### src/rtl/rtg_fetch_responder.sv
// Line-fetch responder: turns a stream fetch request into one SDRAM video-slot
// request, then forwards a BURST_WORDS-word read burst with a watchdog on inter-word gaps.
module rtg_fetch_responder #(
    parameter int BURST_WORDS = 8,
    parameter int TIMEOUT     = 255
) (
    input  logic        clk_114,
    input  logic        reset,
    input  logic        fetch_req,
    input  logic [25:0] fetch_addr,
    input  logic        fetch_pri,
    output logic        fetch_ack,
    output logic [15:0] fetch_d,
    output logic        fetch_fill,
    output logic        sdr_req,
    output logic [25:0] sdr_addr,
    output logic        sdr_pri,
    input  logic        sdr_grant,
    input  logic [15:0] sdr_d,
    input  logic        sdr_valid,
    output logic        busy,
    output logic        err_timeout
);

    localparam int WW = $clog2(BURST_WORDS + 1);
    localparam int TW = $clog2(TIMEOUT + 1);
    localparam logic [WW-1:0] LAST_W = WW'(BURST_WORDS);
    localparam logic [TW-1:0] T_MAX  = TW'(TIMEOUT);

    typedef enum logic [1:0] {IDLE, REQ, DATA} state_t;

    state_t        state, state_n;
    logic [WW-1:0] wcnt, wcnt_n;
    logic [TW-1:0] tcnt, tcnt_n;
    logic [25:0]   addr_n;
    logic [15:0]   d_n;
    logic          ack_n, fill_n, err_n;

    always_ff @(posedge clk_114) begin
        if (reset) begin
            state       <= IDLE;
            wcnt        <= '0;
            tcnt        <= '0;
            sdr_addr    <= '0;
            fetch_d     <= '0;
            fetch_ack   <= 1'b0;
            fetch_fill  <= 1'b0;
            err_timeout <= 1'b0;
        end else begin
            state       <= state_n;
            wcnt        <= wcnt_n;
            tcnt        <= tcnt_n;
            sdr_addr    <= addr_n;
            fetch_d     <= d_n;
            fetch_ack   <= ack_n;
            fetch_fill  <= fill_n;
            err_timeout <= err_n;
        end
    end

    always_comb begin
        state_n = state;
        wcnt_n  = wcnt;
        tcnt_n  = tcnt;
        addr_n  = sdr_addr;
        d_n     = fetch_d;
        ack_n   = 1'b0;
        fill_n  = 1'b0;
        err_n   = err_timeout;
        case (state)
            IDLE: begin
                if (fetch_req) begin
                    addr_n  = fetch_addr & ~26'hF;
                    state_n = REQ;
                end
            end
            REQ: begin
                if (sdr_grant) begin
                    ack_n   = 1'b1;
                    wcnt_n  = '0;
                    tcnt_n  = '0;
                    state_n = DATA;
                end
            end
            DATA: begin
                // a stalled burst is dropped even if a word shows up on the abort edge
                if (tcnt == T_MAX) begin
                    err_n   = 1'b1;
                    state_n = IDLE;
                end else if (sdr_valid) begin
                    d_n    = sdr_d;
                    fill_n = 1'b1;
                    wcnt_n = wcnt + 1'b1;
                    tcnt_n = '0;
                    if (wcnt_n == LAST_W) state_n = IDLE;
                end else begin
                    tcnt_n = tcnt + 1'b1;
                end
            end
            default: state_n = IDLE;
        endcase
    end

    assign sdr_req = (state == REQ);
    assign sdr_pri = (state == REQ) && fetch_pri;
    assign busy    = (state != IDLE);

endmodule
### config.mk
export PLATFORM = ihp-sg13g2
export DESIGN_NAME = rtg_fetch_responder
export DESIGN_NICKNAME = d
export VERILOG_FILES = /design/src/rtl/rtg_fetch_responder.sv
export SDC_FILE = /design/constraint.sdc
export NUM_CORES = 1
export LEC_CHECK = 0
export BUFFER_PORTS_ARGS = -buffer_cell sg13g2_buf_2
export CAP_MARGIN = 20
export CORE_MARGIN = 30
export CORE_UTILIZATION = 52
export CTS_CLUSTER_DIAMETER = 80
export DETAILED_ROUTE_END_ITERATION = 10
export PLACE_DENSITY = 0.79
export SYNTH_ARGS = -nofsm -noshare
export SYNTH_HDL_FRONTEND = slang
export SYNTH_SLANG_ARGS = --single-unit
### constraint.sdc
create_clock -name clk_114 -period 1.55 [get_ports clk_114]
set_clock_uncertainty 0.15 [all_clocks]
set_input_delay 0.155 -clock clk_114 [delete_from_list [all_inputs] [get_ports clk_114]]
set_output_delay 0.155 -clock clk_114 [all_outputs]
set_load 0.01 [all_outputs]
Yosys cells after proc, flatten, opt, wreduce, memory -nomap -nowiden

Index checks and enable logic that the tools add are counted.

Bits in registers: 55
Word-level logic and storage cells: 51

Mux-type cells: 16
Bitwise gates (word level): 3
Reductions and logical operators: 12
Add/subtract/negate cells: 2
Equal/unequal tests: 10

Operators with widths:

| cell                  | count |
|---|---|
| $mux W8               | 3 |
| $pmux W8 S2           | 1 |
| $mux W4               | 3 |
| $mux W2               | 5 |
| $add A8 B1 Y8 const B | 1 |
| $eq A8 B8 Y1 const B  | 1 |
| $pmux W4 S2           | 1 |
| $reduce_and A4 Y1     | 2 |
| $ne A2 B2 Y1 const B  | 3 |
| $ne A3 B3 Y1 const B  | 2 |
| $pmux W2 S3           | 1 |
| $reduce_and A3 Y1     | 2 |
| $add A4 B1 Y4 const B | 1 |
| $eq A4 B4 Y1 const B  | 1 |
| $reduce_and A2 Y1     | 2 |
| $reduce_bool A2 Y1    | 2 |
| $not A1 Y1            | 3 |
| $reduce_or A3 Y1      | 1 |
| $eq A2 B1 Y1 const B  | 1 |
| $eq A2 B2 Y1 const B  | 1 |
| $logic_not A2 Y1      | 1 |
| $mux W1               | 2 |
| $ne A2 B1 Y1 const B  | 1 |
| $reduce_or A2 Y1      | 1 |
| $logic_and A1 B1 Y1   | 1 |

Depth between registers and ports, before layout

Gate-level depths: netlist of the first run.

Depth in word-level cells: 6
Depth in mapped cells: 8
Depth with buffers taken out: 4

Least setup slack after synthesis of the first run

Ideal clock, no wire load.

Path kind: register to register
From: reg tcnt[2]
To: reg tcnt[4]
Library setup time: 0.127 ns
Setup slack: 0.361 ns
Clock period less this slack: 1.189 ns
Cell stages (with the launch flop): 7
Data arrival time: 0.912 ns
Path through: dfrbpq_1 -> and4_1 -> buf_8 -> a21o_2 -> buf_8 -> a22oi_1 -> nor3_2

Word-level cells in the longest chain between the ends: 4
Elaborated cells on any way between the ends: 7
Those cells by class: add/sub (1); eq/ne (2); mux (3); reduce/logical (1)

RTL lines:

| item                   | line | source |
|---|---|---|
| from (decl)            | 34   | `logic [TW-1:0] tcnt, tcnt_n;` |
| from (signal assigned) | 52   | `tcnt <= tcnt_n;` |
| $add A8 B1 Y8          | 97   | `tcnt_n = tcnt + 1'b1;` |
| $mux W8                | 90   | `end else if (sdr_valid) begin` |
| $mux W8                | 87   | `if (tcnt == T_MAX) begin` |
| $pmux W8 S2            | 70   | `case (state)` |

Several ways; a longest one is shown, not always the timed one. The select of a mux whose other input is x is not followed.
A chain may end at the register's enable or synchronous reset.

Worst setup path after layout of the first run

From: reg state[0]
To: reg tcnt[4]

Word-level cells in the longest chain between the ends: 3
Elaborated cells on any way between the ends: 7
Those cells by class: eq/ne (4); mux (1); reduce/logical (2)

RTL lines:

| item                                           | line | source |
|---|---|---|
| from (decl)                                    | 32   | `state_t state, state_n;` |
| from (signal assigned)                         | 50   | `state <= state_n;` |
| $eq A2 B2 Y1 or $eq A2 B1 Y1 (tied branches)   | 70   |  |
| $ne A2 B2 Y1 (no line) (tied with other cells) | n/a  |  |
| $reduce_and A3 Y1 (no line)                    | n/a  |  |

Several ways; a longest one is shown, not always the timed one.

==> results by stage, run 1 <==
Timing:
- The number of setup violations in the final report is 0.
- The clock period minus final worst setup slack is 1.421 ns.
- Headroom to the max-slew limit came out at 84.93%.
- The timing-limited maximum frequency is 703.9 MHz.
- The number of pins exceeding their max-slew limit in the final report is 0.
- Setup repair after global routing left no endpoint under its margin.
- The slew at the pin closest to its max-slew limit is 0.3779 ns.
- In the finished design, the share of the clock period the worst path needs comes to 91.66%.
- The sum of negative setup slack is 0 ns.
- The final-report hold violation count is 0.
- The number of max-fanout violations in the final report came to 0.
- The final worst setup slack is 0.1293 ns.

Worst setup path:
- The biggest cell delay along the critical path is 0.30 ns.
- Traced cell by cell, the critical path runs through buf_1 -> nand3b_1 -> and2_1 -> a22oi_1 -> nor3_2.
- Of all nets on the critical path, the largest fanout is 7.
- The launch point of the worst reg-to-reg path is state[0]$_SDFFE_PP0P_.
- The sort of element at the end of the critical path is a flop.
- For the worst flop-to-flop path, the logic depth is 5.
- Data on the critical path arrives at its endpoint at 1.37 ns.
- Tracing the worst setup path back leads to its startpoint at state[0]$_SDFFE_PP0P_.
- The required time at the endpoint of the critical path is 1.50 ns.
- The startpoint kind of the worst setup timing path is a flop.
- The worst register-to-register path has a setup slack of 0.13 ns.
- The end of the worst register-to-register path is tcnt[4]$_SDFFE_PP0P_.
- The critical path is of the reg -> reg type.
- The cell type of the slowest stage on the worst timing path is a22oi_1.
- The critical path ends at tcnt[4]$_SDFFE_PP0P_.

Global routing:
- Global routing finished with a remaining overflow of 0.
- The wire length of the first global-routing pass is 18,600 um.
- The via count of the first global-routing pass came to 2,674.
- The pin count of the biggest net entering global routing is 9.
- The aggregate global-route resource usage is 6.820%.
- The initial antenna violation count was 0.

Cells and area:
- In the layout the commonest cells are 88 x buf_2, 55 x a21oi_1, 55 x dfrbpq_1, 55 x tiehi, 49 x nand2_1.
- The final layout net count is 541.
- The post-layout instance count excluding filler cells is 492.
- The repair_antennas step left the layout with diodes totalling 0.
- The library cell used most frequently in the layout, excluding fill and tap cells, is buf_2.
- The proportion of layout cells with a drive suffix above 1 is 20.53%.
- The area growth from synthesis to final layout is 37.34%.

Power and ir drop:
- The cell area power density is 420.2 nW/um2.
- Power comes to 2.854 mW.
- The static leakage power is 191.1 nW.
- The maximum resistive drop on vdd is 0.005064 V.

CTS:
- The number of buffers inserted during clock tree synthesis is 9.
- The TritonCTS clock tree is built.
- The total clock sinks is 55.
- The number of buffers added for setup after CTS is 0.
- The clock passes through at most 2 buffers.
- The H-tree generated during clock tree synthesis spans 3 levels.
- Clock tree synthesis selected as its root buffer the cell buf_4.
- The register clock-pin slew on the reported worst setup and hold paths is 0.05 ns.
- The source-to-sink clock delay at the later pin of the worst-skew pair is 0.24 ns.

Synthesis:
- Synthesis produced a netlist whose cell count is 300.
- The count of different cell masters after synthesis is 32.
- In this run, synthesis produced a sequential element count of 55.
- A synthesized cell averages 16.49 um2.
- The sequential element share of the synthesized area is 54.48%.
- The area of the mapped netlist is 4946 um2.
- For this run, the number of Yosys warnings is 1.

Flow run:
- Across the run, the number of max-cap violations was 0.

Placement:
- The HPWL reported at the end of detailed placement is 9022 um.
- Including well taps, the total number of placed cells is 444.
- Routability-driven placement finished with a final weighted congestion of 0.5481.
- In this run the tool buffered the top-level ports with 87 buffer cells.
- The setup slack at placement is 0.1577 ns.

Drt:
- The DRC violation count after routing is 0.
- Dividing the detail-routed wire length by the instance count gives 25.20 um.
- The number of search-and-repair iterations in the first detailed-routing pass is 4.
- The Metal2 wire length is 7228 um.
- In this run, the number of DRC markers left after iteration 0 of detailed routing was 183.
- The uppermost signal routing layer after detailed routing is Metal5.
- The Metal4 wirelength from detailed routing is 296 um.
- The total length of routed wires is 12,400 um.
- The via count is 2,681.
- After detailed routing, the number of vias per cell comes to 5.449.
- In this run the remaining antenna-violating nets after routing total 0.
- The sum of Metal3 wire segment lengths after detailed routing is 4868 um.

Status:
- The flow ran to the end, and the final reports show no timing, DRC or antenna violations.

Floorplan:
- Once the floorplan was initialized, standard cells occupied 53.98% of the core.
- The number of core rows is 25.
- The vertical die dimension is 157.5 um.
- The region available for standard cell placement spans 9163 um2.
- The area enclosed by the die boundary is 24,810 um2.
- Tap insertion was completed with 0 tapcells.
- 96 I/O pins were placed.
- Measured along the x axis, the die boundary spans 157.5 um.

Min path:
- The worst hold path belongs to the class in -> reg.
[worst max-delay path: cells and delay by family (launching register included)]
| family | cells | cell delay (ns) |
|---|---|---|
| simple gates | 3 | 0.48 |
| compound gates | 1 | 0.30 |
| flops | 1 | 0.22 |
| buf+inv | 1 | 0.14 |
[registers in the layout, summed over array words and instances, names as in the netlist]
| name | cells |
|---|---|
| fetch_fill | 1 |
| wcnt | 4 |
| tcnt | 8 |
| fetch_d | 16 |
| state | 2 |
| err_timeout | 1 |
| sdr_addr | 22 |
| fetch_ack | 1 |
[kinds of logic (layout without fill, tap and decap cells)]
| group | after synthesis | in the layout | share of synthesized area, % |
|---|---|---|---|
| AOI/OAI and AO/OA | 88 | 88 | 17.06 |
| DFF | 55 | 55 | 54.48 |
| buffers and inverters | 35 | 170 | 7.153 |
| other | 2 | 59 | 0.2935 |
| and+or+nand+nor | 120 | 120 | 21.02 |
[metal layers]
layer   global-route usage [%]  up-vias
Metal5                       0        -
Metal4                  0.2228        2
Metal3                   9.368       54
Metal2                   18.81     1224
Metal1                       -     1401
[how the worst min path moves through the flow]
stage                              from                   endpoint  slack [ns]  depth (start not counted)
3_3_place_gp   err_timeout$_SDFFE_PP0P_   err_timeout$_SDFFE_PP0P_        0.13                          2
5_1_grt                       sdr_valid    fetch_d[8]$_SDFFE_PP0P_        0.01                          3
2_1_floorplan            fetch_addr[10]  sdr_addr[10]$_SDFFE_PP0P_        0.11                          2
4_1_cts                       sdr_valid    fetch_d[8]$_SDFFE_PP0P_       0.009                          3
3_5_place_dp   err_timeout$_SDFFE_PP0P_   err_timeout$_SDFFE_PP0P_        0.14                          2
6_report                      sdr_valid    fetch_d[8]$_SDFFE_PP0P_        0.02                          3
[cells in the mapped netlist]
| library cell | n | area share, % |
|---|---|---|
| a21o_1 | 1 | 0.26 |
| a21o_2 | 1 | 0.29 |
| a21oi_1 | 55 | 10 |
| a21oi_2 | 1 | 0.29 |
| a221oi_1 | 5 | 1.5 |
| a22oi_1 | 2 | 0.44 |
| and2_1 | 8 | 1.5 |
| and3_1 | 1 | 0.26 |
| and4_1 | 2 | 0.59 |
| buf_1 | 18 | 2.6 |
| buf_2 | 1 | 0.18 |
| buf_4 | 2 | 0.59 |
| buf_8 | 6 | 2.9 |
| dfrbpq_1 | 55 | 54 |
| inv_1 | 8 | 0.88 |
| nand2_1 | 49 | 7.2 |
| nand2b_1 | 2 | 0.37 |
| nand2b_2 | 1 | 0.29 |
| nand3_1 | 22 | 4.0 |
| nand3b_1 | 2 | 0.51 |
| nand4_1 | 3 | 0.66 |
| nor2_1 | 9 | 1.3 |
| nor2b_1 | 3 | 0.55 |
| nor3_1 | 7 | 1.3 |
| nor3_2 | 1 | 0.33 |
| nor4_1 | 2 | 0.44 |
| o21ai_1 | 23 | 4.2 |
| or2_1 | 5 | 0.92 |
| or3_1 | 2 | 0.51 |
| or4_1 | 1 | 0.29 |
| tiehi | 1 | 0.15 |
| tielo | 1 | 0.15 |
[power by group]
part	internal [mW]	switching (mW)
Clock	0.217	0.301
Sequential	1.98	0.0241
Combinational	0.156	0.173
[repair_timing]
item / CTS / global route
endpoints found under the hold margin: 38 / 0
hold buffers: 38 / 0
gates resized for setup: 0 / 0
[area by class of cell]
cell class	instances	area (um2)
Sequential cell	55	2694
Fill cell	409	2370
Clock inverter	1	5.443
Multi-Input combinational cell	208	1883
Tie cell	59	428.2
Clock buffer	9	130.6
Timing Repair Buffer	152	1608
Inverter	8	43.55
[through the flow]
step                      util, %  cell area, um2  hold WS (ns)
final                       74.14            6793       0.02420
after global routing        74.14            6793       0.01287
after CTS                   74.14            6793      0.009056
after detailed placement    65.88            6037        0.1383
after global placement      65.88            6037        0.1307
after floorplan                 -            5360        0.1108
Note: power is estimated with default switching activity, not from simulation.
==> inputs of run 2 (changes only) <==
Settings changed: CORE_ASPECT_RATIO set to 1.2, PLACE_DENSITY 0.79 to 0.89.
Clock period 1.55 ns to 1.5 ns, I/O delays scaled along.
==> results by stage, run 2 (synthesis results as in run 1) <==
Timing:
- The number of setup violations in the final report is 0.
- The number of pins exceeding their max-slew limit in the final report was 0.
- The sum of negative setup slack is 0 ns.
- Of the available clock period, the critical path in the final layout requires 93.27%.
- Setup repair after global routing left no endpoint under its margin.
- After layout, the worst setup slack is 0.1009 ns.
- The slew at the pin closest to its max-slew limit is 0.3431 ns.
- The final-report hold violation count is 0.
- The clock period minus final worst setup slack is 1.399 ns.
- The number of max-fanout violations in the final report is 0.
- The timing-limited maximum frequency is 714.7 MHz.
- In this run the tightest slew margin relative to its limit is 86.32%.

CTS:
- After clock tree synthesis, the clock-pin slew on the worst setup and hold paths is 0.05 ns.
- At the later pin of the worst-skew pair, clock insertion delay measures 0.24 ns.
- The number of levels in the clock H-tree is 3.
- The number of buffers inserted during clock tree synthesis is 9.
- Once the clock tree was built, the setup fixing pass inserted 0 buffers.
- The total clock sinks is 55.
- The TritonCTS clock tree is built.
- In this run the deepest clock path goes through 2 buffers.
- The CTS root buffer is buf_4.

Worst setup path:
- The path depth of the worst reg2reg path is 5.
- The launching element of the worst setup path is fetch_req.
- The type of the worst setup path is in -> reg.
- In this design, the largest share of critical-path delay is due to buffers and inverters.
- The buffers plus inverters on the worst setup path is 3.
- The worst setup path is launched from an input port.
- The cell type of the slowest stage on the worst timing path is dlygate4sd3_1.
- The slack of the worst reg-to-reg path is 0.13 ns.
- Traced cell by cell, the critical path runs through dlygate4sd3_1 -> buf_2 -> nand2b_1 -> nor2_1 -> buf_2 -> nand2_1 -> a21oi_1.
- The startpoint identified for the worst register-to-register timing path is tcnt[2]$_SDFFE_PP0P_.
- The endpoint identified for the worst register-to-register timing path is fetch_d[6]$_SDFFE_PP0P_.
- Of all nets on the critical path, the largest fanout is 8.
- The arrival time at the worst endpoint is 1.36 ns.
- Counting stages on the worst path, the most repeated cell is buf_2.
- The biggest cell delay along the critical path is 0.35 ns.
- The sort of element at the end of the critical path is a flop.
- At the worst endpoint, the required time is 1.46 ns.

Cells and area:
- Counting flops per register, the top entry is sdr_addr.
- The finished layout holds 498 standard cells, fillers aside.
- The final layout net count is 547.
- The library cell used most frequently in the layout, excluding fill and tap cells, is buf_2.
- The number of antenna diodes in the final layout is 0.
- The largest registers in the layout are sdr_addr (22), fetch_d (16), tcnt (8).
- The area growth from synthesis to final layout is 38.70%.
- After routing the design area is 6860 um2.
- The register with the most flip-flops in the layout has 22 of them.
- Of the cells placed in the final design, the portion with a size suffix greater than 1 is 20.88%.
- Leaving out fill and tap cells, the most frequent cells in the layout are 90 x buf_2, 55 x a21oi_1, 55 x dfrbpq_1, 55 x tiehi, 49 x nand2_1.

Global routing:
- The aggregate global-route resource usage is 7.218%.
- The initial antenna violation count came to 0.
- The via count of the first global-routing pass is 2,742.
- Entering global routing, the biggest net connects 9 pins.
- The remaining global-route overflow is 0.
- The first global-routing pass estimated 19,810 um of wire.

Drt:
- Before antenna repair, the detailed router went through 5 iterations.
- For this block, the routed nets add up to 13,090 um of wire.
- After detailed routing, the average wire length per cell comes to 26.29 um.
- For this block, the via count after detailed routing is 2,871.
- The detail route stage leaves a number of antenna-violating nets equal to 0.
- The detail-routed via count per cell is 5.765.
- In this run, the number of DRC markers left after iteration 0 of detailed routing was 211.
- For this run, design rule violations remaining after detail routing come to 0.

Floorplan:
- The initial core utilization is 52.91%.
- The number of top-level pins is 96.
- The number of core rows is 28.
- The floorplan die width is 149.0 um.
- The tap cell instance count is 0.
- The area enclosed by the die boundary is 24,860 um2.
- The core area is 9348 um2.
- In this run the vertical extent of the chip is 166.8 um.

Placement:
- Summed over all nets, the half-perimeter wirelength after detailed placement is 9399 um.
- Counting tap cells, the placed design contains a total of 448 instances.
- Summing all placed instances gives a cell area of 6067 um2.
- OpenSTA, run right after detailed placement, puts the worst setup slack at 0.1160 ns.
- At the end of routability-driven placement, the weighted congestion stood at 0.5252.
- In this run the tool buffered the top-level ports with 87 buffer cells.

Power and ir drop:
- The static leakage power is 204.4 nW.
- The maximum resistive drop on vdd is 0.003365 V.
- For this design the ratio of total power to cell area is 429.8 nW/um2.

Status:
- The run finished with clean final reports.

Min path:
- The number of instances on the worst hold path is 3.
- The worst hold path begins at reset.
- The type of the most critical hold path is in -> reg.
- The endpoint with the worst hold slack is wcnt[1]$_SDFFE_PP0P_.

Flow run:
- The number of violations of the max-capacitance limit is 0.
[run 2: cell types whose count changed in the layout (fill, tap and decap cells not counted), sizes merged]
cell and delta:
buf +4, dlygate4sd3 +2
[run 2: what timing repair did]
action | 4_1_cts | 5_1_grt
resized for setup | 0 | 2
endpoints found under the setup margin | 0 | 8
hold buffers | 40 | 0
hold endpoints to repair | 39 | 0
[run 2: report_power, final]
part	internal [mW]	total, mW	switching, mW
combinational	0.167	0.350	0.183
sequential	2.05	2.08	0.0261
clock	0.223	0.521	0.298
total	2.44	2.95	0.507
[run 2: worst max-delay path by stage]
stage / end / depth (start not counted)
floorplan: tcnt[4]$_SDFFE_PP0P_ / 6
global placement: fetch_d[12]$_SDFFE_PP0P_ / 5
detailed placement: fetch_d[12]$_SDFFE_PP0P_ / 5
CTS: fetch_d[11]$_SDFFE_PP0P_ / 5
global route: sdr_addr[20]$_SDFFE_PP0P_ / 7
finish: sdr_addr[6]$_SDFFE_PP0P_ / 7
[run 2: final cells by class]
type	count	area, um2
Clock inverter	1	5.443
Multi-Input combinational cell	208	1885
Tie cell	59	428.2
Sequential cell	55	2694
Clock buffer	9	130.6
Inverter	8	43.55
Fill cell	395	2488
Timing Repair Buffer	158	1673
[run 2: per-layer routing]
metal / track usage (%) / up-vias / routed length (um)
Metal2: 20.49 / 1305 / 7628
Metal5: 0 / - / 7
Metal3: 9.200 / 143 / 4598
Metal4: 0.3560 / 4 / 857
Metal1: - / 1419 / -
[run 2: per-stage QoR]
stage / util, % / hold slack (ns) / total power, mW
after floorplan: - / 0.1058 / 2.259
after global placement: 64.91 / 0.1266 / 2.366
after detailed placement: 64.91 / 0.1385 / 2.376
after CTS: 73.35 / 0.02201 / 2.948
after global routing: 73.39 / 0.02235 / 3.037
final: 73.39 / 0.03788 / 2.949
[run 2: worst reg2reg max path, stage by stage, from the launching register on]
cell and delay (ns):
dfrbpq_1 0.26, and4_2 0.29, a21o_2 0.18, buf_1 0.19, o21ai_1 0.10, a21oi_1 0.08
==> inputs of run 3 (changes only) <==
==> constraint.sdc (replaced) <==
create_clock -name clk_114 -period 1.5 [get_ports clk_114]
set_clock_uncertainty 0.15 [all_clocks]
set_input_delay 0.075 -clock clk_114 [delete_from_list [all_inputs] [get_ports clk_114]]
set_output_delay 0.075 -clock clk_114 [all_outputs]
set_load 0.01 [all_outputs]
==> results by stage, run 3 (synthesis results as in run 1) <==
Cells and area:
- The area growth from synthesis to layout is 40.10%.
- Summing all non-filler instances in the final layout gives an area of 6929 um2.
- The number of fill cells is 398.
- Ranked by flip-flop count, first place goes to sdr_addr.
- The commonest non-fill, non-tap cell in the layout is buf_2.
- The total area of sequential cells is 2696 um2.
- The register with the most flip-flops in the layout has 22 of them.
- The final layout net count is 552.
- Leaving out fill and tap cells, the most frequent cells in the layout are 90 x buf_2, 55 x a21oi_1, 55 x tiehi.
- The count of antenna diodes in the layout is 0.
- In the final layout, the share of cells above drive strength 1 is 21.07%.
- Excluding fillers, the count of instances in the completed layout stands at 503.
- In the final layout, the registers with the most flip-flops are sdr_addr (22), fetch_d (16), tcnt (8).
- In the final layout, the multi-input gates occupy 1889 um2.
- For this run, the share of the core covered by cells in the final layout is 74.13%.

Floorplan:
- After floorplanning, the core was divided into 28 placement rows.
- In this run the horizontal extent of the chip is 149.0 um.
- The number of top-level pins is 96.
- Measured along the y axis, the die boundary spans 166.8 um.
- The tap cell instance count is 0.
- The area enclosed by the die boundary is 24,860 um2.
- The core area is 9348 um2.
- The initial core utilization is 52.91%.

Timing:
- The worst hold slack is 0.1467 ns.
- The number of pins exceeding their max-slew limit in the final report is 0.
- The number of setup violations in the final report is 0.
- After routing, the total negative slack on setup checks comes to 0 ns.
- Setup repair after global routing left no endpoint under its margin.
- The final-report hold violation count is 0.
- The relative slew slack is 86.70%.
- The final worst setup slack is 0.05279 ns.
- The timing-limited maximum frequency is 691.0 MHz.
- The slew at the pin closest to its max-slew limit is 0.3335 ns.
- After layout, the worst path uses 96.48% of the clock period.
- The number of max-fanout violations in the final report is 0.
- For the finished layout, the period the worst path requires is 1.447 ns.

Worst setup path:
- The worst register-to-register path ends at sdr_addr[8]$_SDFFE_PP0P_.
- For the worst flop-to-flop path, the logic depth is 6.
- In this run the worst path has a maximum fanout of 6.
- Data on the critical path is required at its endpoint by 1.47 ns.
- The biggest cell delay along the critical path is 0.38 ns.
- The launch point of the worst reg-to-reg path is state[0]$_SDFFE_PP0P_.
- STA classifies the critical path endpoint as a flop.
- Among cell families on the critical path, the largest total delay comes from buffers and inverters.
- The slack of the worst reg-to-reg path is 0.07 ns.
- Together, buffers and inverters on the worst path number 4.
- The worst setup path is launched from an input port.
- The arrival time at the worst endpoint is 1.41 ns.
- The cell type of the slowest stage on the worst timing path is dlygate4sd3_1.
- The setup path with the least slack is of type in -> reg.
- The signal on the critical path passes through dlygate4sd3_1 -> buf_2 -> nand2b_1 -> or2_1 -> buf_2 -> nand2_1 -> a21oi_1 -> dlygate4sd3_1.

Min path:
- For hold timing, the worst endpoint is err_timeout$_SDFFE_PP0P_.
- The startpoint of the tightest hold check path is err_timeout$_SDFFE_PP0P_.
- The worst hold path was traced through 2 stages.
- The type of the most critical hold path is reg -> reg.

Drt:
- In the routed design, unresolved DRC markers number 0.
- The remaining antenna violation count after routing is 0.
- The Metal2 wire length is 7350 um.
- The total length of routed wires is 13,260 um.
- After detailed routing, the Metal4 layer carries 1326 um of wire.
- The number of search-and-repair iterations in the first detailed-routing pass is 4.
- In the routed layout, each cell is associated on average with a via count of 5.662.
- The number of violations reported at the end of detailed-routing iteration 0 is 267.
- The via count is 2,848.
- The routed design uses 4537 um of Metal3 wire.
- The routed wire length per instance is 26.35 um.

Flow run:
- Max-cap violations in this run came to 0.

CTS:
- The number of buffers inserted during clock tree synthesis is 9.
- The cell sitting at the root of the clock tree is a buf_4.
- The number of levels in the clock H-tree is 3.
- TritonCTS built the clock tree.
- For this design, the sink count on the clock tree is 55.
- The register clock-pin slew on the reported worst setup and hold paths is 0.05 ns.
- Counting along the longest clock path gives a buffer depth of 2.
- For the worst-skew pair, the clock arrives at the later sink with an insertion delay of 0.23 ns.

Global routing:
- The via count of the first global-routing pass is 2,806.
- The pin count of the biggest net entering global routing is 9.
- The initial antenna violation count is 0.
- The aggregate global-route resource usage is 7.258%.
- The wire length of the first global-routing pass is 19,920 um.
- The total overflow left after global routing is 0.

Status:
- The flow ran to the end, and the final reports show no timing, DRC or antenna violations.

Placement:
- Buffers placed on the I/O ports in this run total 87.
- The HPWL after detailed placement is 9265 um.
- The area after detailed placement is 6067 um2.
- Timing analysis after detailed placement gives a worst setup slack of 0.1211 ns.
- At the end of routability-driven placement, the weighted congestion stood at 0.5240.
- Counting tap cells, the placed design contains a total of 448 instances.

Power and ir drop:
- The post-layout total power is 2.970 mW.
- The static leakage power is 200.5 nW.
- The worst-case IR drop observed on VDD is 0.004217 V.
- The cell area power density is 428.6 nW/um2.
## run 3: cell types whose count changed in the layout (fill, tap and decap cells not counted)
cell | previous run | this run
dlygate4sd3_1 | 40 | 43
nor2_1 | 9 | 8
buf_1 | 28 | 30
nor2_2 | 0 | 1
dfrbpq_2 | 0 | 1
dfrbpq_1 | 55 | 54
## run 3: final cells by class
class / instances / share of cell area [%]
tie cells: 59 / 6.180
inverters: 8 / 0.6284
multi-input cells: 208 / 27.26
repair buffers: 163 / 25.06
clock buffers: 9 / 1.885
flip-flops and latches: 55 / 38.91
clock inverters: 1 / 0.07855
## run 3: worst max-delay path by stage
stage / startpoint / end / slack (ns) / cells after the start
6_report: fetch_req / sdr_addr[8]$_SDFFE_PP0P_ / 0.05 / 8
5_1_grt: state[0]$_SDFFE_PP0P_ / sdr_addr[8]$_SDFFE_PP0P_ / 0.003 / 5
4_1_cts: state[1]$_SDFFE_PP0P_ / sdr_addr[8]$_SDFFE_PP0P_ / 0.03 / 6
3_5_place_dp: tcnt[2]$_SDFFE_PP0P_ / fetch_d[7]$_SDFFE_PP0P_ / 0.12 / 5
3_3_place_gp: tcnt[2]$_SDFFE_PP0P_ / fetch_d[12]$_SDFFE_PP0P_ / 0.17 / 5
2_1_floorplan: tcnt[2]$_SDFFE_PP0P_ / tcnt[4]$_SDFFE_PP0P_ / 0.31 / 6
## run 3: timing repair
action,in CTS,in global routing
setup endpoints to repair,0,2
gates resized for setup,0,4
setup buffers,0,2
hold endpoints to repair,42,0
hold buffers,43,0
## run 3: tightest hold or removal path: cells and delay by family (launching register included)
| kind | cells | cell delay [ns] |
|---|---|---|
| DFF | 1 | 0.18 |
| AOI/OAI and AO/OA | 1 | 0.05 |
| and+or+nand+nor | 1 | 0.03 |
## run 3: power breakdown
group | internal [mW] | switching [mW] | total [mW]
Combinational | 0.173 | 0.188 | 0.361
Clock | 0.224 | 0.307 | 0.531
Sequential | 2.05 | 0.0270 | 2.08
## run 3: routing by layer
metal / vias to the layer above / share of wire, % / track usage [%]
Metal3: 133 / 34 / 9.043
Metal5: - / 0.30 / 0
Metal2: 1287 / 55 / 20.51
Metal1: 1423 / - / -
Metal4: 5 / 10 / 0.7120
